$ cat src/rtl/ras_predictor_pkg.sv
// Shared types for the return address stack predictor.
// Port summary: none (package). Provides id_t, branch_results_t,
// ras_ptr_t and ras_checkpoint_t sized for the default configuration.
package ras_predictor_pkg;

    localparam int RAS_DEPTH_DEF = 8;
    localparam int MAX_IDS_DEF   = 8;

    localparam int ID_W  = $clog2(MAX_IDS_DEF);
    localparam int PTR_W = $clog2(RAS_DEPTH_DEF);
    localparam int CNT_W = $clog2(RAS_DEPTH_DEF + 1);

    typedef logic [ID_W-1:0] id_t;

    typedef struct packed {
        id_t         id;
        logic        valid;
        logic [31:0] pc;
        logic        is_call;
        logic        is_return;
    } branch_results_t;

    typedef logic [PTR_W-1:0] ras_ptr_t;

    typedef struct packed {
        ras_ptr_t          tos;
        logic [CNT_W-1:0]  count;
    } ras_checkpoint_t;

endpackage

$ cat src/rtl/ras_predictor_checkpoint_table.sv
// Per-instruction-id snapshot of the stack pointer state {tos, count}.
// Ports: clk, we/waddr/wdata (one synchronous write), raddr/rdata
// (one asynchronous read). Contents are intentionally not reset.
module ras_checkpoint_table #(
    parameter int ENTRIES = 8,
    parameter int ADDR_W  = 3,
    parameter int WIDTH   = 7
) (
    input  logic              clk,
    input  logic              we,
    input  logic [ADDR_W-1:0] waddr,
    input  logic [WIDTH-1:0]  wdata,
    input  logic [ADDR_W-1:0] raddr,
    output logic [WIDTH-1:0]  rdata
);

    logic [WIDTH-1:0] mem_q [ENTRIES];

    always_ff @(posedge clk) begin
        if (we) begin
            mem_q[waddr] <= wdata;
        end
    end

    assign rdata = mem_q[raddr];

endmodule

$ cat src/rtl/ras_predictor.sv
// Return address stack with per-id checkpoints for misprediction recovery.
// Ports: clk/rst, fetch_* (speculative push/pop tagged by fetch_id),
// ras_addr/ras_valid (top of stack), br_results/branch_flush (recovery).
module ras_predictor
    import ras_predictor_pkg::*;
#(
    parameter int RAS_DEPTH = RAS_DEPTH_DEF,
    parameter int MAX_IDS   = MAX_IDS_DEF
) (
    input  logic            clk,
    input  logic            rst,
    input  logic            fetch_valid,
    input  id_t             fetch_id,
    input  logic            fetch_push,
    input  logic [31:0]     fetch_push_addr,
    input  logic            fetch_pop,
    output logic [31:0]     ras_addr,
    output logic            ras_valid,
    input  branch_results_t br_results,
    input  logic            branch_flush
);

    localparam int P_W    = $clog2(RAS_DEPTH);
    localparam int C_W    = P_W + 1;
    localparam int CKPT_W = P_W + C_W;
    localparam logic [C_W-1:0] FULL = C_W'(RAS_DEPTH);

    logic [31:0]      storage_q [RAS_DEPTH];
    logic [P_W-1:0]   tos_q, tos_d, base_tos;
    logic [C_W-1:0]   count_q, count_d, base_cnt;
    logic [CKPT_W-1:0] ckpt_rd;

    logic             recover;
    logic             do_push, do_pop;
    logic [31:0]      push_addr;
    logic             wr_en;
    logic [P_W-1:0]   wr_idx;

    // A flush replaces the fetch-side operation entirely, including its checkpoint.
    assign recover = br_results.valid & branch_flush;

    ras_checkpoint_table #(
        .ENTRIES (MAX_IDS),
        .ADDR_W  (ID_W),
        .WIDTH   (CKPT_W)
    ) u_ckpt (
        .clk   (clk),
        .we    (fetch_valid & ~recover & ~rst),
        .waddr (fetch_id),
        .wdata ({tos_q, count_q}),
        .raddr (br_results.id),
        .rdata (ckpt_rd)
    );

    always_comb begin
        base_tos  = tos_q;
        base_cnt  = count_q;
        do_push   = fetch_valid & fetch_push;
        do_pop    = fetch_valid & fetch_pop;
        push_addr = fetch_push_addr;
        if (recover) begin
            {base_tos, base_cnt} = ckpt_rd;
            do_push   = br_results.is_call;
            do_pop    = br_results.is_return;
            push_addr = br_results.pc + 32'd4;
        end

        tos_d   = base_tos;
        count_d = base_cnt;
        wr_en   = 1'b0;
        wr_idx  = base_tos;
        if (do_push && do_pop) begin
            // Call and return in one step: replace the top in place.
            wr_en = 1'b1;
            if (base_cnt == '0) begin
                count_d = C_W'(1);
            end
        end else if (do_push) begin
            // At full the pointer simply wraps onto the oldest entry.
            tos_d  = base_tos + P_W'(1);
            wr_idx = base_tos + P_W'(1);
            wr_en  = 1'b1;
            if (base_cnt != FULL) begin
                count_d = base_cnt + C_W'(1);
            end
        end else if (do_pop) begin
            if (base_cnt != '0) begin
                tos_d   = base_tos - P_W'(1);
                count_d = base_cnt - C_W'(1);
            end
        end
    end

    always_ff @(posedge clk) begin
        if (rst) begin
            tos_q   <= '0;
            count_q <= '0;
        end else begin
            tos_q   <= tos_d;
            count_q <= count_d;
        end
    end

    // Storage is never reset; wrong-path overwrites are not undone on recovery.
    always_ff @(posedge clk) begin
        if (wr_en && !rst) begin
            storage_q[wr_idx] <= push_addr;
        end
    end

    assign ras_addr  = storage_q[tos_q];
    assign ras_valid = (count_q != '0);

endmodule

$ cat config.mk
export PLATFORM = asap7
export DESIGN_NAME = ras_predictor
export DESIGN_NICKNAME = d
export VERILOG_FILES = /design/src/rtl/ras_predictor_pkg.sv /design/src/rtl/ras_predictor_checkpoint_table.sv /design/src/rtl/ras_predictor.sv
export SDC_FILE = /design/constraint.sdc
export NUM_CORES = 1
export LEC_CHECK = 0
export BUFFER_PORTS_ARGS = -buffer_cell BUFx2_ASAP7_75t_R
export CAP_MARGIN = 25
export CORE_UTILIZATION = 25
export CORNER = BC
export CTS_BUF_LIST = BUFx2_ASAP7_75t_R
export DETAILED_ROUTE_END_ITERATION = 7
export SLEW_MARGIN = 20
export SYNTH_ARGS = -nofsm -noshare
export SYNTH_HDL_FRONTEND = slang
export SYNTH_HIERARCHICAL = 1
export SYNTH_MINIMUM_KEEP_SIZE = 0
export SYNTH_SLANG_ARGS = --single-unit
$ cat constraint.sdc
# times in ps, capacitances in fF
create_clock -name clk -period 300 [get_ports clk]
set_input_delay 30 -clock clk [delete_from_list [all_inputs] [get_ports clk]]
set_output_delay 30 -clock clk [all_outputs]
set_load 1 [all_outputs]
==> key figures, run 1 <==
Clocking
  – CTS tree: done
  – Clk pin slew, worst setup/hold paths: 20 ps
  – H-tree levels: 2
  – Clock Latency Late Sink: 79 ps
  – TritonCTS Buffers: 56
  – Root buffer cell: BUFx2
  – Max clock buf depth: 3
  – Num Clock Sinks: 319

Floorplan
  – Std-Cell Rows: 113
  – Die Wd: 32.8 um
  – Die height: 32.8 um
  – Core area: 937 um2
  – Die ar.: 1080 um2
  – # IOs: 112
  – Initial core utilization: 0.253

Run status
  – Violated checks: negative setup slack
  – Status: complete, but fails checks

Synth
  – Yosys top cell area share: 0.392
  – Top cells by area, synth: DFFHQNx1 (39%), NAND2x1 (13%), OA21x2 (12%)
  – YS warnings: 33
  – Average size of a mapped cell: 0.126 um2
  – Flops & latches, synth: 319
  – Synth Flop Type: DFFHQNx1
  – Syn Nets: 1957
  – Post-Synthesis Cells: 1878
  – Synth Cell Area: 237 um2
  – Post-synthesis sequential area ratio: 0.392
  – Asr flop ratio synth: 0
  – Cell variety after synth: 34
  – Synth area leader: DFFHQNx1

Timing
  – Final Hold Viols: 0
  – Worst Clk Skew: 8.38 ps
  – Fmax: 3310 MHz
  – Post-layout minimum cycle time: 302 ps
  – Setup ws final: -1.66 ps
  – Max-slew headroom: 0.753
  – Tcrit/Tclk final: 1.01
  – Slew Viols, Final: 0
  – Unrepaired setup endpoints after global routing: true
  – Final setup violation count: 4
  – Worst-margin pin slew: 79.1 ps

Finish
  – Nets: 2131
  – Core Util, Final: 0.282
  – Final Cell Area: 265 um2
  – Commonest non-fill, non-tap cell in the layout: NAND2x1
  – N_diodes: 0
  – Synthesis-to-finish area growth: 11.6%
  – Fillcell total: 4138
  – Most frequent cells in the layout: NAND2x1 (347), DFFHQNx1 (317), OA21x2 (274), BUFx2 (232), AO21x1 (151)
  – Share of cells above drive strength 1: 0.447

Worst setup path
  – WP data required: 270 ps
  – CP endpoint kind: primary output
  – Crit path DAT: 272 ps
  – Worst Setup Start Kind: flop
  – Crit Path Class: flop to primary output
  – Crit-path max FO: 10

Global route
  – GRT Total Usage: 0.0622
  – Vias in the first global route: 15700
  – Largest net degree at the start of global routing: 47
  – First-pass GRT wire length: 8590 um
  – Total grt overflow: 0

Pwr
  – Worst IR Drop VDD: 6.08 mV
  – Power Density: 26000 nW/um2
  – Leakage: 180 nW

Placed design
  – GPL Wtd Cong: 0.563
  – Dpl ws: -12.4 ps
  – Placed inst area: 250 um2
  – Buffers added on ports: 111
  – Dpl hpwl: 3700 um

Routing
  – Final WL: 5740 um
  – Drt via density: 7.24
  – Starting DRT DRC Count: 339
  – Routed length per placed instance: 2.42 um
  – Final ANT Viol Nets: 0
  – DR pass1 iterations: 4
  – Post-route DRC: 0
  – Via count: 17200

Min path
  – Worst Hold Class: input port to flop

Job
  – Max Cap Violations: 0
[synthesized netlist by cell type (39+ instances only)]
cell type and number:
BUFx2 83, OAI21x1 39, AND2x2 83, OA211x2 127, OR3x1 42, OA21x2 274
AO21x1 155, DFFHQNx1 319, NOR2x1 40, OR2x2 41, NAND2x1 349, INVx1 139
[worst paths after layout]
check	start	end	slack (ps)	cells past startpoint
max	tos_q[1]	ras_addr[17]	-2	7
min	fetch_push_addr[3]	storage_q[0][3]	7	4
max reg2reg	u_ckpt/mem_q[1][4]	storage_q[1][31]	5	10
min reg2reg	storage_q[6][30]	storage_q[6][30]	44	2
[state kept, by name, summed over array words and instances, names as in the netlist]
register and cells:
storage_q 256, u_ckpt/mem_q 56, count_q 4, tos_q 3
[area by class of cell]
cell class / count / area [um2] / area share
inverters: 142 / 6.36 / 0.0240
clock buffers: 87 / 6.34 / 0.0240
repair buffers: 248 / 24.6 / 0.0930
multi-input cells: 1285 / 126 / 0.475
flip-flops and latches: 319 / 93.1 / 0.352
clock inverters: 6 / 0.394 / 0.00149
well taps: 283 / 8.25 / 0.0312
[timing repair]
| item | CTS | global route |
|---|---|---|
| hold buffers | 28 | 14 |
| endpoints found under the hold margin | 182 | 47 |
| setup buffers | 9 | 0 |
| resized for setup | 52 | 13 |
| setup endpoints to repair | 32 | 32 |
| gates cloned | 8 | 4 |
| pin swaps | 0 | 0 |
[cells by family after synthesis]
| group | count (synthesis) | share of synthesized area |
|---|---|---|
| AND/OR/NAND/NOR | 634 | 0.239 |
| AO/OA/AOI/OAI | 619 | 0.268 |
| flip-flops | 319 | 0.392 |
| buffers and inverters | 274 | 0.0786 |
| XOR/XNOR | 32 | 0.0217 |
[where the power goes]
group / leakage, nW / internal, W / switching (W)
Combinational: 130 / 0.00166 / 0.00103
Clock: 4.03 / 0.000384 / 0.000591
Sequential: 46.6 / 0.00277 / 0.000457
[critical path, stage by stage (launching register included)]
cell and delay, ps:
DFFHQNx3 54, BUFx12f 19, BUFx4 29, NAND2x1 7, OA211x2 25, AO21x1 17, OA21x2 20, BUFx2 15
[per-stage QoR]
stage | power, W | TNS, ps | hold slack (ps) | std cells
2_1_floorplan | 0.00551 | 0 | 41.7 | 1878
3_3_place_gp | 0.00585 | -945 | 43.8 | 2214
3_5_place_dp | 0.00588 | -1241 | 43.7 | 2214
4_1_cts | 0.00689 | -8.54 | 0.116 | 2352
5_1_grt | 0.00714 | -407 | 0.102 | 2370
6_report | 0.00690 | -3.71 | 7.32 | 2370
[routing by layer]
metal | part of all wire | global-route usage | up-vias | wire [um]
M1 | - | - | 6667 | -
M2 | 0.43 | 0.155 | 9519 | 2480
M3 | 0.46 | 0.120 | 839 | 2630
M4 | 0.084 | 0.0146 | 138 | 484
M5 | 0.026 | 0.0139 | 0 | 150
M6 | 0 | 0 | 0 | 0
M7 | 0 | 0 | - | 0
No activity file was read; power rests on OpenSTA's default activity.
==> run 2, diff against run 1 <==
Settings changed: MAX_ROUTING_LAYER from default to M5.
==> run 2 against run 1 <==
Net effect: the flow still finishes with violations (negative setup slack); worst setup slack gained 0.42 ps; wire length grew 0.58%; clock power grew 0.4%; global-route usage grew 1.9 points; die area is the same; core utilization is essentially flat; clock skew is essentially flat; sequential cell count is the same; clock-buffer cell count grew 2; register-to-register slack gained 4 ps; non-clock buffer count grew 8; critical path depth shrank 1; critical path type unchanged.
==> key figures, run 2 (synthesis results as in run 1) <==
Finish
  – Share of cells above drive strength 1: 0.449
  – Largest register FFs: 256
  – Post-route insts no fill: 2379
  – N_diodes: 0
  – Final Cell Area: 265 um2
  – Biggest regs: storage_q (256), u_ckpt/mem_q (56), count_q (4)
  – Commonest non-fill, non-tap cell in the layout: NAND2x1
  – Biggest register: storage_q
  – Nets: 2139
  – Fillcell total: 4175
  – Synthesis-to-finish area growth: 11.6%
  – Most frequent cells in the layout: NAND2x1 (346), DFFHQNx1 (318), OA21x2 (274), BUFx2 (242), AO21x1 (151)

Timing
  – Setup ws final: -1.24 ps
  – Slew Viols, Final: 0
  – Worst-margin pin slew: 82.4 ps
  – Unrepaired setup endpoints after global routing: true
  – Post-layout minimum cycle time: 301 ps
  – Worst Clk Skew: 8.36 ps
  – Final setup violation count: 1
  – Tcrit/Tclk final: 1.00
  – Max-slew headroom: 0.742
  – Setup TNS Final: -1.24 ps
  – Fmax: 3320 MHz
  – Final Hold Viols: 0

Placed design
  – Buffers added on ports: 111
  – Dpl hpwl: 3720 um
  – DP Cell Count: 2219
  – Dpl ws: -10.3 ps
  – Placed inst area: 250 um2
  – GPL Wtd Cong: 0.594

Routing
  – Drt via density: 7.19
  – Final ANT Viol Nets: 0
  – M4 WL: 530 um
  – Final WL: 5770 um
  – Via count: 17100
  – DR pass1 iterations: 4
  – Starting DRT DRC Count: 271
  – Routed length per placed instance: 2.43 um
  – M2 WL: 2480 um
  – Post-route DRC: 0
  – DR WL M3: 2630 um

Floorplan
  – Die Wd: 32.8 um
  – Die height: 32.8 um
  – Std-Cell Rows: 113
  – # IOs: 112
  – Die ar.: 1080 um2
  – Core area: 937 um2
  – Initial core utilization: 0.253

Global route
  – M2 GRT Util: 0.156
  – M3 Use GR: 0.118
  – First-pass GRT wire length: 8570 um
  – Vias in the first global route: 15700
  – Total grt overflow: 0
  – Largest net degree at the start of global routing: 61
  – GR peak layer: M2
  – GRT Total Usage: 0.0809
  – GRT M4 Usage: 0.0177

Min path
  – Hold Path Sink: storage_q[3][28]
  – Worst Hold Class: input port to flop
  – Worst min-delay path startpoint: fetch_push_addr[28]
  – Cells on Worst Hold Path: 5

Pwr
  – Leakage: 179 nW
  – Worst IR Drop VDD: 5.65 mV
  – Power Density: 26100 nW/um2
  – Clock network power share: 0.142
  – Comb power frac: 0.391
  – Internal power: 0.00481 W
  – P_sw: 0.00208 W
  – Sw frac: 0.302
  – Seq pwr share: 0.468

Worst setup path
  – Worst R2R Path Depth: 10
  – Crit-path max FO: 32
  – Crit-path cells: BUFx4f > BUFx12f > OA211x2 > OR3x1 > OA21x2 > BUFx2
  – WP data required: 270 ps
  – Crit Path Class: flop to primary output
  – R2R Path End: storage_q[5][24]
  – Reg-to-Reg Start: u_ckpt/mem_q[3][4]
  – CP endpoint kind: primary output
  – CP max stage cell: DFFHQNx3
  – Worst Setup Start Kind: flop
  – R2R Setup Slk: 8 ps
  – Crit path DAT: 271 ps
  – CP max stage delay: 60 ps

Clocking
  – Root buffer cell: BUFx2
  – Clock Latency Late Sink: 79 ps
  – CTS tree: done
  – Num Clock Sinks: 319
  – Max clock buf depth: 3
  – Clk pin slew, worst setup/hold paths: 19 ps
  – H-tree levels: 2
  – TritonCTS Buffers: 56

Run status
  – Violated checks: negative setup slack
  – Status: complete, but fails checks

Job
  – Max Cap Violations: 0
-- run 2: cell types whose count changed in the layout (fill, tap and decap cells not counted), sizes merged --
| cell | change |
|---|---|
| BUF | +10 |
| INV | -1 |
-- run 2: routing by layer --
metal  share of wire  vias up
M3              0.46      873
M5             0.022        0
M4             0.092      128
M1                 -     6683
M6                 0        0
M7                 0        -
M2              0.43     9413
-- run 2: metrics by stage --
step           power (W)  hold slack, ps  utilization
6_report         0.00690            9.73        0.282
5_1_grt          0.00714          0.0539        0.282
4_1_cts          0.00687           0.641        0.279
3_5_place_dp     0.00588            43.6        0.266
3_3_place_gp     0.00586            43.8        0.266
2_1_floorplan    0.00551            41.7            -
-- run 2: what timing repair did --
action                                  CTS  global route
gates resized for setup                  38            29
endpoints found under the setup margin   32            32
setup buffers                             3             1
hold endpoints to repair                199            44
hold buffers                             37            11
gates cloned                              5             9
pin swaps                                 0             5
-- run 2: cell type report --
class	count	area, um2	area share
flip-flops and latches	319	93.0	0.352
well taps	283	8.25	0.0312
repair buffers	256	24.5	0.0925
clock inverters	5	0.321	0.00121
multi-input cells	1285	126	0.475
clock buffers	89	6.49	0.0245
inverters	142	6.30	0.0238
-- run 2: power by group through the flow --
stage / Clock, W / Sequential, W / Combinational [W]
after floorplan: 0 / 0.00325 / 0.00226
after global placement: 0 / 0.00329 / 0.00257
after detailed placement: 0 / 0.00329 / 0.00259
after CTS: 0.000991 / 0.00322 / 0.00266
after global routing: 0.00106 / 0.00326 / 0.00283
final: 0.000978 / 0.00323 / 0.00269
-- run 2: worst max-delay path, delay by kind of cell (launching register included) --
kind                   cells  cell delay, ps
AND/OR/NAND/NOR            1              25
buffers and inverters      3              57
AO/OA/AOI/OAI              2              42
flip-flops                 1              60
-- run 2: worst max path at each step --
stage,start,endpoint,slack (ps),cells after the start
floorplan,br_results[35],storage_q[1][12],6,13
global placement,br_results[35],storage_q[0][27],-10,12
detailed placement,br_results[35],storage_q[0][30],-10,11
CTS,tos_q[1],ras_addr[25],-2,7
global route,tos_q[1],ras_addr[13],-14,7
finish,tos_q[1],ras_addr[29],-1,6
==> run 3, diff against run 2 <==
Settings changed: CORE_ASPECT_RATIO from default to 1.25, SLEW_MARGIN 20 to 40.
==> run 3 against run 2 <==
Net effect: the flow still finishes with violations (negative setup slack); worst setup slack lost 2.0 ps; maximum frequency fell by 0.64%; sequential share of layout area fell by 0.28 points; global-route usage increased by 0.31 points; cell count up 1.3%; combinational power grew 2%; wire length rose by 1.9%; largest cell class unchanged; highest routed layer unchanged.
==> key figures, run 3 (synthesis results as in run 1) <==
Run status
  – Status: complete, but fails checks
  – Violated checks: negative setup slack

Floorplan
  – Initial core utilization: 0.252
  – Die Wd: 29.5 um
  – Std-Cell Rows: 127
  – Core area: 942 um2
  – Die height: 36.4 um
  – Die ar.: 1080 um2
  – # IOs: 112

Finish
  – Nets: 2144
  – Share of cells above drive strength 1: 0.452
  – Most frequent cells in the layout: NAND2x1 (343), DFFHQNx1 (317), OA21x2 (274), BUFx2 (206), AO21x1 (151)
  – N_diodes: 0
  – Core Util, Final: 0.283
  – Fillcell total: 4178
  – Largest register FFs: 256
  – Commonest non-fill, non-tap cell in the layout: NAND2x1
  – Biggest regs: storage_q (256), u_ckpt/mem_q (56), count_q (4)
  – Synthesis-to-finish area growth: 12.5%
  – Biggest register: storage_q

Timing
  – Fin Hold WS: 10.0 ps
  – Post-layout minimum cycle time: 303 ps
  – Worst Clk Skew: 8.32 ps
  – Unrepaired setup endpoints after global routing: true
  – Setup ws final: -3.20 ps
  – Fmax: 3300 MHz
  – Tcrit/Tclk final: 1.01
  – Final setup violation count: 9
  – Worst-margin pin slew: 87.0 ps
  – Slew Viols, Final: 0
  – Final Hold Viols: 0
  – Max-slew headroom: 0.728

Placed design
  – Buffers added on ports: 111
  – Dpl hpwl: 3800 um
  – GPL Wtd Cong: 0.590

Worst setup path
  – CP endpoint kind: primary output
  – Crit Path Class: flop to primary output
  – WP data required: 270 ps
  – Crit-path max FO: 33
  – Worst R2R Path Depth: 10
  – Crit path DAT: 273 ps
  – Worst Setup Start Kind: flop

Global route
  – Total grt overflow: 0
  – Vias in the first global route: 15800
  – First-pass GRT wire length: 8800 um
  – Largest net degree at the start of global routing: 42
  – GRT Total Usage: 0.0840

Clocking
  – Max clock buf depth: 3
  – Root buffer cell: BUFx2
  – Clk pin slew, worst setup/hold paths: 19 ps
  – Num Clock Sinks: 319
  – H-tree levels: 2
  – CTS tree: done
  – TritonCTS Buffers: 54
  – Clock Latency Late Sink: 79 ps

Routing
  – Drt via density: 7.14
  – Via count: 17200
  – Final ANT Viol Nets: 0
  – Starting DRT DRC Count: 330
  – DR pass1 iterations: 4
  – Routed length per placed instance: 2.44 um
  – Final WL: 5880 um
  – Post-route DRC: 0

Pwr
  – Worst IR Drop VDD: 4.54 mV
  – Leakage: 182 nW
  – Power Density: 25900 nW/um2

Min path
  – Cells on Worst Hold Path: 4
  – Worst Hold Class: input port to flop

Job
  – Max Cap Violations: 0
## run 3: cell types whose count changed in the layout (fill, tap and decap cells not counted), moves of 3 or more
cell,delta
BUFx2,-36
BUFx3,+18
BUFx6f,+10
INVx2,+6
BUFx4f,+3
NAND2x1,-3
NAND2x2,+3
## run 3: final timing paths
| check | startpoint | end | slack [ps] |
|---|---|---|---|
| min | fetch_id[2] | u_ckpt/mem_q[5][1] | 10 |
| max | tos_q[0] | ras_addr[12] | -3 |
| min reg2reg | storage_q[6][4] | storage_q[6][4] | 44 |
| max reg2reg | u_ckpt/mem_q[3][4] | storage_q[1][21] | 5 |
## run 3: cell type report
cell class | instances | area, um2 | share of cell area
Clock buffer | 76 | 5.54 | 0.0208
Clock inverter | 8 | 0.496 | 0.00186
Inverter | 142 | 6.30 | 0.0236
Multi-Input combinational cell | 1285 | 126 | 0.472
Sequential cell | 319 | 93.1 | 0.349
Tap cell | 318 | 9.27 | 0.0348
Timing Repair Buffer | 263 | 26.2 | 0.0983
## run 3: layer usage
layer  GRT usage  wire [um]  part of all wire  vias to the layer above
M1             -          -                 -                     6686
M2         0.153       2430              0.41                     9586
M3         0.133       2870              0.49                      792
M4        0.0125        421             0.072                      139
M5        0.0143        157             0.027                        0
M6             -          0                 0                        0
M7             -          0                 0                        -
## run 3: repair_timing
| item | 4_1_cts | 5_1_grt |
|---|---|---|
| hold buffers | 29 | 14 |
| setup endpoints to repair | 32 | 33 |
| endpoints found under the hold margin | 191 | 61 |
| pin swaps | 11 | 10 |
| gates cloned | 10 | 5 |
| setup buffers | 8 | 2 |
| resized for setup | 76 | 21 |
## run 3: metrics by stage
stage               instances  instance area [um2]  TNS (ps)  setup WS [ps]  power, W
finish                   2411                  267     -9.62          -3.20   0.00690
detailed placement       2259                  251      -555          -8.17   0.00589
floorplan                1878                  237         0           6.47   0.00551
CTS                      2390                  264      -113          -7.27   0.00688
global placement         2259                  251      -336          -6.05   0.00586
global route             2411                  267      -464          -19.3   0.00713
## run 3: worst max-delay path: stages (launching register included)
cell	delay, ps
DFFHQNx2	49
INVx2	15
BUFx6f	21
OA211x2	41
OR3x1	21
OA21x2	16
BUFx3	15
## run 3: where the power goes
part,internal (W),switching (W)
Combinational,0.00170,0.00105
Clock,0.000339,0.000589
Sequential,0.00277,0.000461
Total,0.00480,0.00210
